$ cat config.mk
export PLATFORM = asap7
export DESIGN_NAME = serial_tx_scheduler
export DESIGN_NICKNAME = d
export VERILOG_FILES = /design/src/rtl/serial_tx_scheduler.sv
export SDC_FILE = /design/constraint.sdc
export NUM_CORES = 1
export LEC_CHECK = 0
export BUFFER_PORTS_ARGS = -buffer_cell BUFx2_ASAP7_75t_R
export CAP_MARGIN = 40
export CORE_ASPECT_RATIO = 1.1
export CORE_MARGIN = 1.5
export CORE_UTILIZATION = 32
export CORNER = TC
export CTS_CLUSTER_DIAMETER = 20
export DETAILED_ROUTE_END_ITERATION = 12
export GPL_ROUTABILITY_DRIVEN = 0
export PLACE_DENSITY = 0.53
export SYNTH_ARGS = -nofsm -noshare
export SYNTH_HDL_FRONTEND = slang
export SYNTH_SLANG_ARGS = --single-unit
$ cat constraint.sdc
# times in ps, capacitances in fF
create_clock -name clk -period 600 [get_ports clk]
set_input_delay 30 -clock clk [delete_from_list [all_inputs] [get_ports clk]]
set_output_delay 30 -clock clk [all_outputs]
set_load 2 [all_outputs]
$ cat src/rtl/serial_tx_scheduler.sv
// serial_tx_scheduler: byte-slot transmit scheduler in front of a lane serializer.
// Presents one registered byte every WIDTH cycles, sends SYNC_BYTES alignment
// symbols after start, then round-robin arbitrates NREQ requesters per slot.
// Optional feature macro: TX_SCHED_SKIP_EN (periodic SKIP_BYTE insertion in RUN).
//
// Handshake: req[i] is a level "byte available"; it is only looked at in the
// boundary cycle (last cycle of a slot). gnt[i] is a one-cycle pop pulse in that
// same cycle, and data_in for requester i is captured on the edge ending it.
module serial_tx_scheduler #(
    parameter int               WIDTH         = 8,
    parameter int               NREQ          = 4,
    parameter int               SYNC_BYTES    = 4,
    parameter logic [WIDTH-1:0] IDLE_BYTE     = 8'hBC,
    parameter logic [WIDTH-1:0] SKIP_BYTE     = 8'h1C,
    parameter int               SKIP_INTERVAL = 16
) (
    input  logic                  clk,
    input  logic                  reset,
    input  logic                  start,
    input  logic [NREQ-1:0]       req,
    input  logic [NREQ*WIDTH-1:0] data_in,
    output logic [NREQ-1:0]       gnt,
    output logic [WIDTH-1:0]      ser_data,
    output logic                  ser_enb,
    output logic                  ser_load,
    output logic                  busy
);

    localparam int SW = (WIDTH > 1) ? $clog2(WIDTH) : 1;
    localparam int PW = (NREQ > 1) ? $clog2(NREQ) : 1;
    localparam int CW = $clog2(SYNC_BYTES + 1);

    typedef enum logic [1:0] {
        ST_IDLE = 2'd0,
        ST_SYNC = 2'd1,
        ST_RUN  = 2'd2
    } state_t;

    state_t          state, state_nxt;
    logic [SW-1:0]   slot_cnt, slot_nxt;
    logic [PW-1:0]   rr_ptr, rr_nxt;
    logic [CW-1:0]   sync_cnt, sync_nxt;
    logic [WIDTH-1:0] data_nxt;
    logic            enb_nxt, load_nxt, busy_nxt;
    logic            boundary, found, do_arb;
    logic [PW-1:0]   pick, cand;

`ifdef TX_SCHED_SKIP_EN
    localparam int KW = $clog2(SKIP_INTERVAL + 1);
    logic [KW-1:0]   skip_cnt, skip_nxt;
`else
    // Skip parameters have no function in this build.
    logic unused_skip;
    assign unused_skip = (^SKIP_BYTE) ^ (SKIP_INTERVAL != 0);
`endif

    assign boundary = (slot_cnt == SW'(WIDTH - 1));

    // Round-robin search starting at rr_ptr; first requester with req high wins.
    always_comb begin
        found = 1'b0;
        pick  = '0;
        cand  = '0;
        for (int i = 0; i < NREQ; i++) begin
            cand = PW'((int'(rr_ptr) + i) % NREQ);
            if (!found && req[cand]) begin
                found = 1'b1;
                pick  = cand;
            end
        end
    end

    // Next-state, slot timing, byte selection and grant pulse.
    always_comb begin
        state_nxt = state;
        slot_nxt  = slot_cnt;
        rr_nxt    = rr_ptr;
        sync_nxt  = sync_cnt;
        data_nxt  = ser_data;
        enb_nxt   = ser_enb;
        load_nxt  = 1'b0;
        busy_nxt  = busy;
        gnt       = '0;
        do_arb    = 1'b0;
`ifdef TX_SCHED_SKIP_EN
        skip_nxt  = skip_cnt;
`endif
        case (state)
            ST_IDLE: begin
                if (start) begin
                    state_nxt = ST_SYNC;
                    slot_nxt  = '0;
                    sync_nxt  = '0;
                    data_nxt  = IDLE_BYTE;
                    enb_nxt   = 1'b1;
                    load_nxt  = 1'b1;
                    busy_nxt  = 1'b1;
`ifdef TX_SCHED_SKIP_EN
                    skip_nxt  = '0;
`endif
                end
            end
            ST_SYNC, ST_RUN: begin
                if (!boundary) begin
                    slot_nxt = slot_cnt + 1'b1;
                end else begin
                    slot_nxt = '0;
                    if (!start) begin
                        // Stop only takes effect at a slot end, never mid-byte.
                        state_nxt = ST_IDLE;
                        sync_nxt  = '0;
                        enb_nxt   = 1'b0;
                        busy_nxt  = 1'b0;
                    end else begin
                        load_nxt = 1'b1;
                        if (state == ST_SYNC && sync_cnt != CW'(SYNC_BYTES - 1)) begin
                            sync_nxt = sync_cnt + 1'b1;
                            data_nxt = IDLE_BYTE;
                        end else begin
                            // Last sync slot ends here: the first RUN byte is chosen now.
                            if (state == ST_SYNC) begin
                                sync_nxt  = sync_cnt + 1'b1;
                                state_nxt = ST_RUN;
                            end
`ifdef TX_SCHED_SKIP_EN
                            if (skip_cnt == KW'(SKIP_INTERVAL)) begin
                                data_nxt = SKIP_BYTE;
                                skip_nxt = '0;
                            end else begin
                                skip_nxt = skip_cnt + 1'b1;
                                do_arb   = 1'b1;
                            end
`else
                            do_arb = 1'b1;
`endif
                        end
                    end
                end
            end
            default: begin
                state_nxt = ST_IDLE;
            end
        endcase

        if (do_arb) begin
            if (found) begin
                gnt[pick] = 1'b1;
                data_nxt  = data_in[pick*WIDTH +: WIDTH];
                rr_nxt    = (pick == PW'(NREQ - 1)) ? '0 : pick + 1'b1;
            end else begin
                data_nxt  = IDLE_BYTE;
            end
        end

        // A reset cycle never pops a requester.
        if (reset) begin
            gnt = '0;
        end
    end

    // State and output registers with synchronous reset.
    always_ff @(posedge clk) begin
        if (reset) begin
            state    <= ST_IDLE;
            slot_cnt <= '0;
            rr_ptr   <= '0;
            sync_cnt <= '0;
            ser_data <= '0;
            ser_enb  <= 1'b0;
            ser_load <= 1'b0;
            busy     <= 1'b0;
`ifdef TX_SCHED_SKIP_EN
            skip_cnt <= '0;
`endif
        end else begin
            state    <= state_nxt;
            slot_cnt <= slot_nxt;
            rr_ptr   <= rr_nxt;
            sync_cnt <= sync_nxt;
            ser_data <= data_nxt;
            ser_enb  <= enb_nxt;
            ser_load <= load_nxt;
            busy     <= busy_nxt;
`ifdef TX_SCHED_SKIP_EN
            skip_cnt <= skip_nxt;
`endif
        end
    end

endmodule

==> flow_metrics.tcl, run 1 <==
set metrics [dict create \
    dieArea_um2 145 \
    reg2regPathDepth 5 \
    critPathKind "reg2out" \
    hold_buffers 0 \
    drc 0 \
    grt_pass1_wl_um 922 \
    ys_ff_latch 20 \
    wl_m3_um 240 \
    r2r_slack_ps 273 \
    syn_area_per_cell_um2 0.125 \
    period_needed_ps 427 \
    viasPerCell 6.38 \
    p_int_mw 0.0956 \
    firstDrtPassIters 6 \
    power_switching_mw 0.0600 \
    timing.final.crit_share 0.712 \
    p_leak_nw 24.2 \
    critPathArrivalTime_ps 397 \
    dpl_cell_area_um2 30.7 \
    fp.dieW_um 11.6 \
    dp.cells 317 \
    netlist_area_um2 26.2 \
    worstHoldPathCells 2 \
    clk_pin_slew_ps 39 \
    r2r-end "ser_data[6]$_SDFFE_PP0P_" \
    fin_area_um2 31.0 \
    clk_path_buf_depth 2 \
    fill_cells 426 \
    pwr-share-seq 0.397 \
    hold_viol 0 \
    synth_nets 248 \
    clock_power_share 0.135 \
    r2r_start "state[1]$_SDFFE_PP0P_" \
    synth_warnings 1 \
    initial_core_util 0.332 \
    via_count 2047 \
    post_cts_resized 0 \
    final.setup.worst_slack_ps 173 \
    grt_pass1_vias 1973 \
    clkLatencyLatePin_ps 49 \
    drtIter0Drc 87 \
    coreArea_um2 78.8 \
    relSlewSlack 0.579 \
    power_mw 0.156 \
    dp_hpwl_um 479 \
    grt_max_degree 16 \
    layout-drive-gt1-share 0.490 \
    ys_types 36 \
    cp.required_ps 570 \
    wl_per_cell_um 1.82 \
    cts-root-buf "BUFx2" \
    postCtsSetupBuffers 0 \
    rsz0062_at_grt "no" \
    tns_ps 0 \
    endpoint_kind "primary output" \
    max_freq_ghz 2.34 \
    cts_buffers 3 \
    status "finished, final reports clean" \
    p_sw_frac 0.386 \
    core.rowCount 34 \
    hold_path_end "state[0]$_SDFFE_PP0P_" \
    cts_tree "done" \
    mostFrequentLayoutCells "BUFx2 (56), INVx1 (25), DFFHQNx1 (20)" \
    hold_slack_ps 10.4 \
    slew_viol_final 0 \
    fin_skew_ps 6.19 \
    io_pins 54 \
    min-delay-start "reset" \
    worstHoldPathType "in2reg" \
    grt.total_usage 0.0483 \
    syn2layout_area_growth_pct 18.6 \
    crit_path_start_kind "flop" \
    m4_length_um 45 \
    fin_nets 293 \
    insertedDiodeCount 0 \
    totalWireLength_um 583 \
    syn_inst 209 \
    final_util 0.394 \
    max-cap-violations 0 \
    die_y_um 12.5 \
    critPathMaxFanout 12 \
    h-tree-depth 1 \
    cts.sinks 20 \
    layout_commonest_cell "BUFx2" \
    numPortBuffers 53 \
    worst_pin_slew_ps 135 \
    place_ws_ps 234 \
    detail-route-antenna-nets 0 \
    power_frac_comb 0.468 \
    powerDensity_nw_per_um2 5020 \
    setup-violations-final 0 \
    grt-ovfl-total 0 \
    stdcell_count 321 \
    peakVddDrop_v 0.00111 \
    drt-m2-wl_um 250 \
    yosysSeqAreaShare 0.223 \
]
[per-layer routing]
layer / share of wire / GRT usage / vias up
M4: 0.077 / 0.0140 / 33
M1: - / - / 854
M5: 0.079 / 0.0274 / 0
M2: 0.43 / 0.113 / 1051
M3: 0.41 / 0.0833 / 109
M6: 0 / 0 / 0
M7: 0 / 0 / -
[state kept, by name, summed over array words and instances (netlist names)]
register / cells
state: 2
rr_ptr: 2
ser_load: 1
sync_cnt: 3
ser_data: 8
busy: 1
slot_cnt: 3
[Yosys cell counts]
master	number	share of area
AND5x1	2	0.0089
NOR3x1	1	0.0061
NAND2x1	8	0.027
OAI21x1	5	0.022
INVx2	1	0.0022
AO221x2	1	0.0061
AND2x2	10	0.033
OR3x1	6	0.020
OA22x2	1	0.0056
NOR2x2	1	0.0056
AND4x1	1	0.0039
DFFHQNx1	20	0.22
AO221x1	6	0.033
OR5x1	1	0.0045
MAJx2	1	0.0050
OA31x2	15	0.13
AO21x1	17	0.057
AND4x2	1	0.0045
INVx3	1	0.0028
NOR2x1	10	0.033
INVx1	25	0.042
BUFx6f	4	0.022
BUFx3	3	0.010
AND3x1	17	0.057
BUFx4f	1	0.0045
XNOR2x2	1	0.0061
AOI211x1	2	0.013
OR4x2	1	0.0045
BUFx2	5	0.014
OR5x2	1	0.0050
XOR2x1	1	0.0067
OA211x2	16	0.071
AO22x1	1	0.0050
OA21x2	12	0.047
AOI21x1	6	0.027
AO31x2	4	0.036
[worst max path at each step]
stage                          startpoint     end  slack, ps
finish              state[1]$_SDFFE_PP0P_  gnt[1]        173
CTS                 state[1]$_SDFFE_PP0P_  gnt[1]        173
detailed placement  state[1]$_SDFFE_PP0P_  gnt[1]        234
floorplan           state[0]$_SDFFE_PP0P_  gnt[1]        321
global route        state[1]$_SDFFE_PP0P_  gnt[1]        159
global placement    state[1]$_SDFFE_PP0P_  gnt[1]        236
[power groups by stage]
stage / sequential, mW / clock (mW) / combinational, mW
global route: 0.0626 / 0.0225 / 0.0766
finish: 0.0618 / 0.0211 / 0.0728
floorplan: 0.0572 / 0 / 0.0697
detailed placement: 0.0637 / 0 / 0.0729
CTS: 0.0619 / 0.0213 / 0.0732
global placement: 0.0636 / 0 / 0.0730
[logic make-up after synthesis]
kind of cell,count (synthesis),synth area share
and+or+nand+nor,60,0.213
adders and majority gates,1,0.00501
AOI/OAI and AO/OA,86,0.448
buffers and inverters,40,0.0975
DFF,20,0.223
xor gates and xnor gates,2,0.0128
[critical path, stage by stage, from the launching register on]
cell and delay, ps:
DFFHQNx1 103, XOR2x1 47, INVx2 13, OR5x1 82, NOR2x2 38, AND4x2 41
BUFx2 22
[final cells by class]
type,count,area (um^2),area share
multi-input cells,149,17.8,0.573
flip-flops and latches,20,5.83,0.188
repair buffers,53,3.86,0.125
well taps,68,1.98,0.0639
inverters,27,1.22,0.0395
clock buffers,4,0.335,0.0108
No activity file was read; power rests on OpenSTA's default activity.
==> inputs of run 2 (changes only) <==
- ABC_AREA: not set -> 1
- clock period: 600 -> 440 ps (I/O delays scaled with it)
==> flow_metrics.tcl, run 2 <==
set metrics [dict create \
    status "finished, final reports clean" \
    detail-route-antenna-nets 0 \
    power_frac_comb 0.548 \
    synth.most_common_cell "NAND2x1" \
    worstHoldPathCells 2 \
    crit_start "rr_ptr[0]$_SDFFE_PP0P_" \
    layout-drive-gt1-share 0.315 \
    rsz0062_at_grt "no" \
    final_util 0.406 \
    hold_path_end "state[1]$_SDFFE_PP0P_" \
    hold_viol 0 \
    dominantRegCellSynth "DFFHQNx1" \
    mostFrequentLayoutCells "BUFx2 (63), NAND2x1 (52), AOI21x1 (35)" \
    synth_top_area_share 0.210 \
    grt_pass1_vias 2156 \
    r2r_slack_ps 51 \
    wl_per_cell_um 1.62 \
    drt-m2-wl_um 245 \
    coreArea_um2 83.7 \
    core.rowCount 35 \
    insertedDiodeCount 0 \
    m4_length_um 39 \
    dieArea_um2 151 \
    totalWireLength_um 613 \
    p_leak_nw 27.2 \
    endpoint_kind "primary output" \
    via_count 2115 \
    max_freq_ghz 2.39 \
    ys_ff_latch 20 \
    path_common_cell "NAND2x1" \
    crit_slowest_cell "DFFHQNx1" \
    layout_commonest_cell "BUFx2" \
    cpPeakStageDelay_ps 59 \
    p_int_mw 0.140 \
    syn2layout_area_growth_pct 22.6 \
    largest_reg_flops 8 \
    fin_nets 349 \
    grt_max_degree 15 \
    fp.dieW_um 11.9 \
    grt.total_usage 0.0503 \
    reg2regPathDepth 14 \
    drtIter0Drc 29 \
    critPathMaxFanout 14 \
    tns_ps 0 \
    cts_buffers 3 \
    wl_m3_um 295 \
    crit_path_start_kind "flop" \
    relSlewSlack 0.733 \
    reg_top3 "ser_data x8, slot_cnt x3, sync_cnt x3" \
    yosysSeqAreaShare 0.210 \
    timing.final.crit_share 0.949 \
    r2r_start "rr_ptr[0]$_SDFFE_PP0P_" \
    min-delay-start "reset" \
    viasPerCell 5.60 \
    synth_common_cells "NAND2x1 (52), AOI21x1 (35), INVx1 (32)" \
    slew_viol_final 0 \
    drc 0 \
    multiInputGateArea_um2 19.1 \
    pwr-share-seq 0.358 \
    synth_warnings 1 \
    syn_area_per_cell_um2 0.112 \
    power_switching_mw 0.0997 \
    io_pins 54 \
    worstHoldPathType "in2reg" \
    die_y_um 12.8 \
    largest_register "ser_data" \
    critPathArrivalTime_ps 396 \
    period_needed_ps 418 \
    async_flop_share 0 \
    power_mw 0.239 \
    firstDrtPassIters 2 \
    yosys.area.top_type "DFFHQNx1" \
    cp.required_ps 418 \
    hold_slack_ps 7.27 \
    h-tree-depth 1 \
    worst_pin_slew_ps 85.5 \
    p_sw_frac 0.417 \
    cts_tree "done" \
    seq_area_um2 5.83 \
    r2r-end "ser_data[7]$_SDFFE_PP0P_" \
    grt_pass1_wl_um 991 \
    clock_power_share 0.093 \
    grt-ovfl-total 0 \
    cts.sinks 20 \
    clk_path_buf_depth 2 \
    ys_types 27 \
    cts-root-buf "BUFx2" \
    clkLatencyLatePin_ps 46 \
    numPortBuffers 53 \
    critPathKind "reg2out" \
    netlist_area_um2 27.7 \
    peakVddDrop_v 0.00141 \
    clk_pin_slew_ps 33 \
    max-cap-violations 0 \
    setup-violations-final 0 \
    fin_area_um2 34.0 \
    powerDensity_nw_per_um2 7040 \
    fin_skew_ps 4.80 \
    dpl_cell_area_um2 32.9 \
    syn_inst 247 \
    dp_hpwl_um 528 \
    synthTopCellsByArea "DFFHQNx1 (21%), NAND2x1 (16%), AOI21x1 (15%)" \
    initial_core_util 0.331 \
    crit_chain "BUFx3, INVx8, NAND2x1, NAND2x1, NOR2x2, NAND2x1, OAI21x1, OAI21x1, BUFx4f, NOR2x2, AND3x1, BUFx2" \
    fill_cells 480 \
    synth_nets 286 \
]
-- run 2: changes by cell type in the layout (fill, tap and decap cells not counted), sizes merged, moves of 6 or more --
cell | before | now
AND3 | 17 | 10
AO221 | 7 | 0
AOI21 | 6 | 35
BUF | 57 | 70
INV | 27 | 36
NAND2 | 8 | 54
NOR2 | 11 | 25
NOR3 | 1 | 7
OA21 | 12 | 5
OA211 | 16 | 1
OA31 | 15 | 0
OAI21 | 5 | 15
-- run 2: routing by layer --
layer  up-vias  share of wire  global-route usage
M7           -              0                   0
M3          89           0.48               0.102
M5           0          0.052              0.0192
M4          35          0.064              0.0136
M6           0              0                   0
M1         915              -                   -
M2        1076           0.40               0.109
-- run 2: cell type report --
class	instances	share of cell area
tap	70	0.0601
sequential	20	0.172
clock buffer	3	0.00644
multi-input combinational	182	0.562
inverter	36	0.0511
timing repair buffer	67	0.149
-- run 2: worst max-delay path by stage --
| stage | end | slack (ps) | cells past startpoint |
|---|---|---|---|
| 2_1_floorplan | ser_data[0]$_SDFFE_PP0P_ | 114 | 13 |
| 3_5_place_dp | gnt[2] | 52 | 11 |
| 4_1_cts | gnt[3] | 11 | 12 |
| 5_1_grt | gnt[3] | 2 | 12 |
| 6_report | gnt[3] | 22 | 12 |
| 3_3_place_gp | gnt[2] | 55 | 11 |
-- run 2: power by group through the flow --
| stage | Clock, mW | Sequential, mW | Combinational, mW |
|---|---|---|---|
| 3_3_place_gp | 0 | 0.0884 | 0.128 |
| 6_report | 0.0224 | 0.0858 | 0.131 |
| 5_1_grt | 0.0247 | 0.0865 | 0.139 |
| 2_1_floorplan | 0 | 0.0873 | 0.107 |
| 4_1_cts | 0.0232 | 0.0859 | 0.133 |
| 3_5_place_dp | 0 | 0.0884 | 0.127 |
-- run 2: per-stage QoR --
step	worst slack, ps	cells
floorplan	114	247
detailed placement	52.5	365
CTS	10.8	378
global placement	54.9	365
global route	2.03	378
finish	22.4	378
-- run 2: critical path: cells and delay by family (launching register included) --
| family | cells | cell delay, ps |
|---|---|---|
| flip-flops | 1 | 59 |
| AND/OR/NAND/NOR | 6 | 140 |
| AO/OA/AOI/OAI | 2 | 32 |
| buffers and inverters | 4 | 114 |
-- run 2: what timing repair did --
item,in CTS,in global routing
endpoints found under the hold margin,5,0
endpoints found under the setup margin,1,2
setup buffers,3,0
resized for setup,0,2
hold buffers,7,0
pin swaps,1,0
-- run 2: kinds of logic after synthesis --
logic type                Yosys count  share of synthesized area
buffers and inverters              45                      0.101
and+or+nand+nor                   110                      0.397
xor gates and xnor gates            2                     0.0116
DFF                                20                      0.210
AOI/OAI and AO/OA                  70                      0.280
==> inputs of run 3 (changes only) <==
- CORE_MARGIN: 1.5 -> 1.2
- SLEW_MARGIN: not set -> 20
==> flow_metrics.tcl, run 3 (synthesis gave the netlist of run 2 again) <==
set metrics [dict create \
    seq_area_um2 5.83 \
    period_needed_ps 424 \
    peakVddDrop_v 0.00214 \
    largest_reg_flops 8 \
    h-tree-depth 1 \
    status "finished, final reports clean" \
    fin_nets 349 \
    cts.sinks 20 \
    hold_viol 0 \
    grt_pass1_vias 2173 \
    multiInputGateArea_um2 19.1 \
    via_count 2149 \
    p_leak_nw 27.4 \
    firstDrtPassIters 3 \
    clkLatencyLatePin_ps 46 \
    grt.total_usage 0.0536 \
    m4_usage 0.0119 \
    cp.required_ps 418 \
    layout-drive-gt1-share 0.315 \
    insertedDiodeCount 0 \
    critPathArrivalTime_ps 402 \
    setup-violations-final 0 \
    rsz0062_at_grt "no" \
    worst_pin_slew_ps 86.1 \
    tns_ps 0 \
    mostFrequentLayoutCells "BUFx2 (63), NAND2x1 (52), AOI21x1 (35)" \
    final.setup.worst_slack_ps 15.8 \
    initial_core_util 0.333 \
    powerDensity_nw_per_um2 7040 \
    detail-route-antenna-nets 0 \
    totalWireLength_um 587 \
    use_m2 0.116 \
    reg_top3 "ser_data x8, slot_cnt x3, sync_cnt x3" \
    wl_per_cell_um 1.55 \
    relSlewSlack 0.731 \
    clk_pin_slew_ps 34 \
    grt.busiest_layer "M2" \
    die_y_um 12.2 \
    largest_register "ser_data" \
    grt_pass1_wl_um 958 \
    viasPerCell 5.69 \
    syn2layout_area_growth_pct 22.8 \
    clk_path_buf_depth 2 \
    fill_cells 460 \
    cts_tree "done" \
    coreArea_um2 83.2 \
    fin_skew_ps 5.20 \
    timing.final.crit_share 0.964 \
    worstHoldPathType "in2reg" \
    fp.dieW_um 11.3 \
    numPortBuffers 53 \
    slew_viol_final 0 \
    dp_hpwl_um 498 \
    max_freq_ghz 2.36 \
    grt_max_degree 17 \
    cts_buffers 3 \
    layout_commonest_cell "BUFx2" \
    dieArea_um2 137 \
    core.rowCount 35 \
    cts-root-buf "BUFx2" \
    place_ws_ps 40.4 \
    max-cap-violations 0 \
    grt-ovfl-total 0 \
    drc 0 \
    endpoint_kind "primary output" \
    critPathMaxFanout 16 \
    drtIter0Drc 90 \
    crit_path_start_kind "flop" \
    use_m3 0.105 \
    io_pins 54 \
    critPathKind "reg2out" \
]
## run 3: layout make-up
type / count / share of cell area
Tap cell: 70 / 0.0600
Inverter: 36 / 0.0510
Sequential cell: 20 / 0.171
Multi-Input combinational cell: 182 / 0.561
Clock buffer: 3 / 0.00642
Timing Repair Buffer: 67 / 0.151
## run 3: power breakdown
group          total [mW]  switching [mW]  leakage (nW)  internal (mW)
clock              0.0224          0.0152         0.205        0.00715
sequential         0.0857         0.00899          4.46         0.0767
combinational       0.131          0.0754          22.7         0.0561
total               0.240          0.0996          27.4          0.140
## run 3: repair_timing
| action | in CTS | in global routing |
|---|---|---|
| pin swaps | 1 | 0 |
| endpoints found under the hold margin | 5 | 0 |
| setup buffers | 4 | 0 |
| gates cloned | 0 | 0 |
| hold buffers | 7 | 0 |
| setup endpoints to repair | 1 | 2 |
| gates resized for setup | 0 | 2 |
## run 3: path summary, 6_finish.rpt
path | startpoint | to | slack (ps) | depth (start not counted)
max | rr_ptr[0]$_SDFFE_PP0P_ | gnt[3] | 16 | 12
min | reset | state[1]$_SDFFE_PP0P_ | 8 | 2
max reg2reg | rr_ptr[0]$_SDFFE_PP0P_ | ser_data[7]$_SDFFE_PP0P_ | 48 | 14
min reg2reg | sync_cnt[1]$_SDFFE_PP0P_ | sync_cnt[1]$_SDFFE_PP0P_ | 64 | 2
## run 3: worst max-delay path: stages, from the launching register on
cell and delay [ps]:
DFFHQNx1 62, BUFx6f 33, INVx8 18, NAND2x1 21, NAND2x1 28, NOR2x2 28, NAND2x1 21, OAI21x1 13
OAI21x1 20, BUFx4f 36, NOR2x2 23, AND3x1 22, BUFx2 22
## run 3: stage by stage
stage | cell area [um^2] | hold WS (ps) | total power, mW | utilization | std cells
floorplan | 27.7 | 30.1 | 0.194 | - | 247
global placement | 32.9 | 49.6 | 0.216 | 0.395 | 364
detailed placement | 32.9 | 49.6 | 0.215 | 0.395 | 364
CTS | 34.0 | 7.32 | 0.241 | 0.409 | 378
global route | 34.0 | 7.77 | 0.251 | 0.409 | 378
finish | 34.0 | 7.69 | 0.240 | 0.409 | 378
## run 3: routing by layer
metal / share of wire / wire, um
M7: 0 / 0
M2: 0.38 / 225
M5: 0.075 / 44
M6: 0 / 0
M3: 0.48 / 279
M4: 0.065 / 38
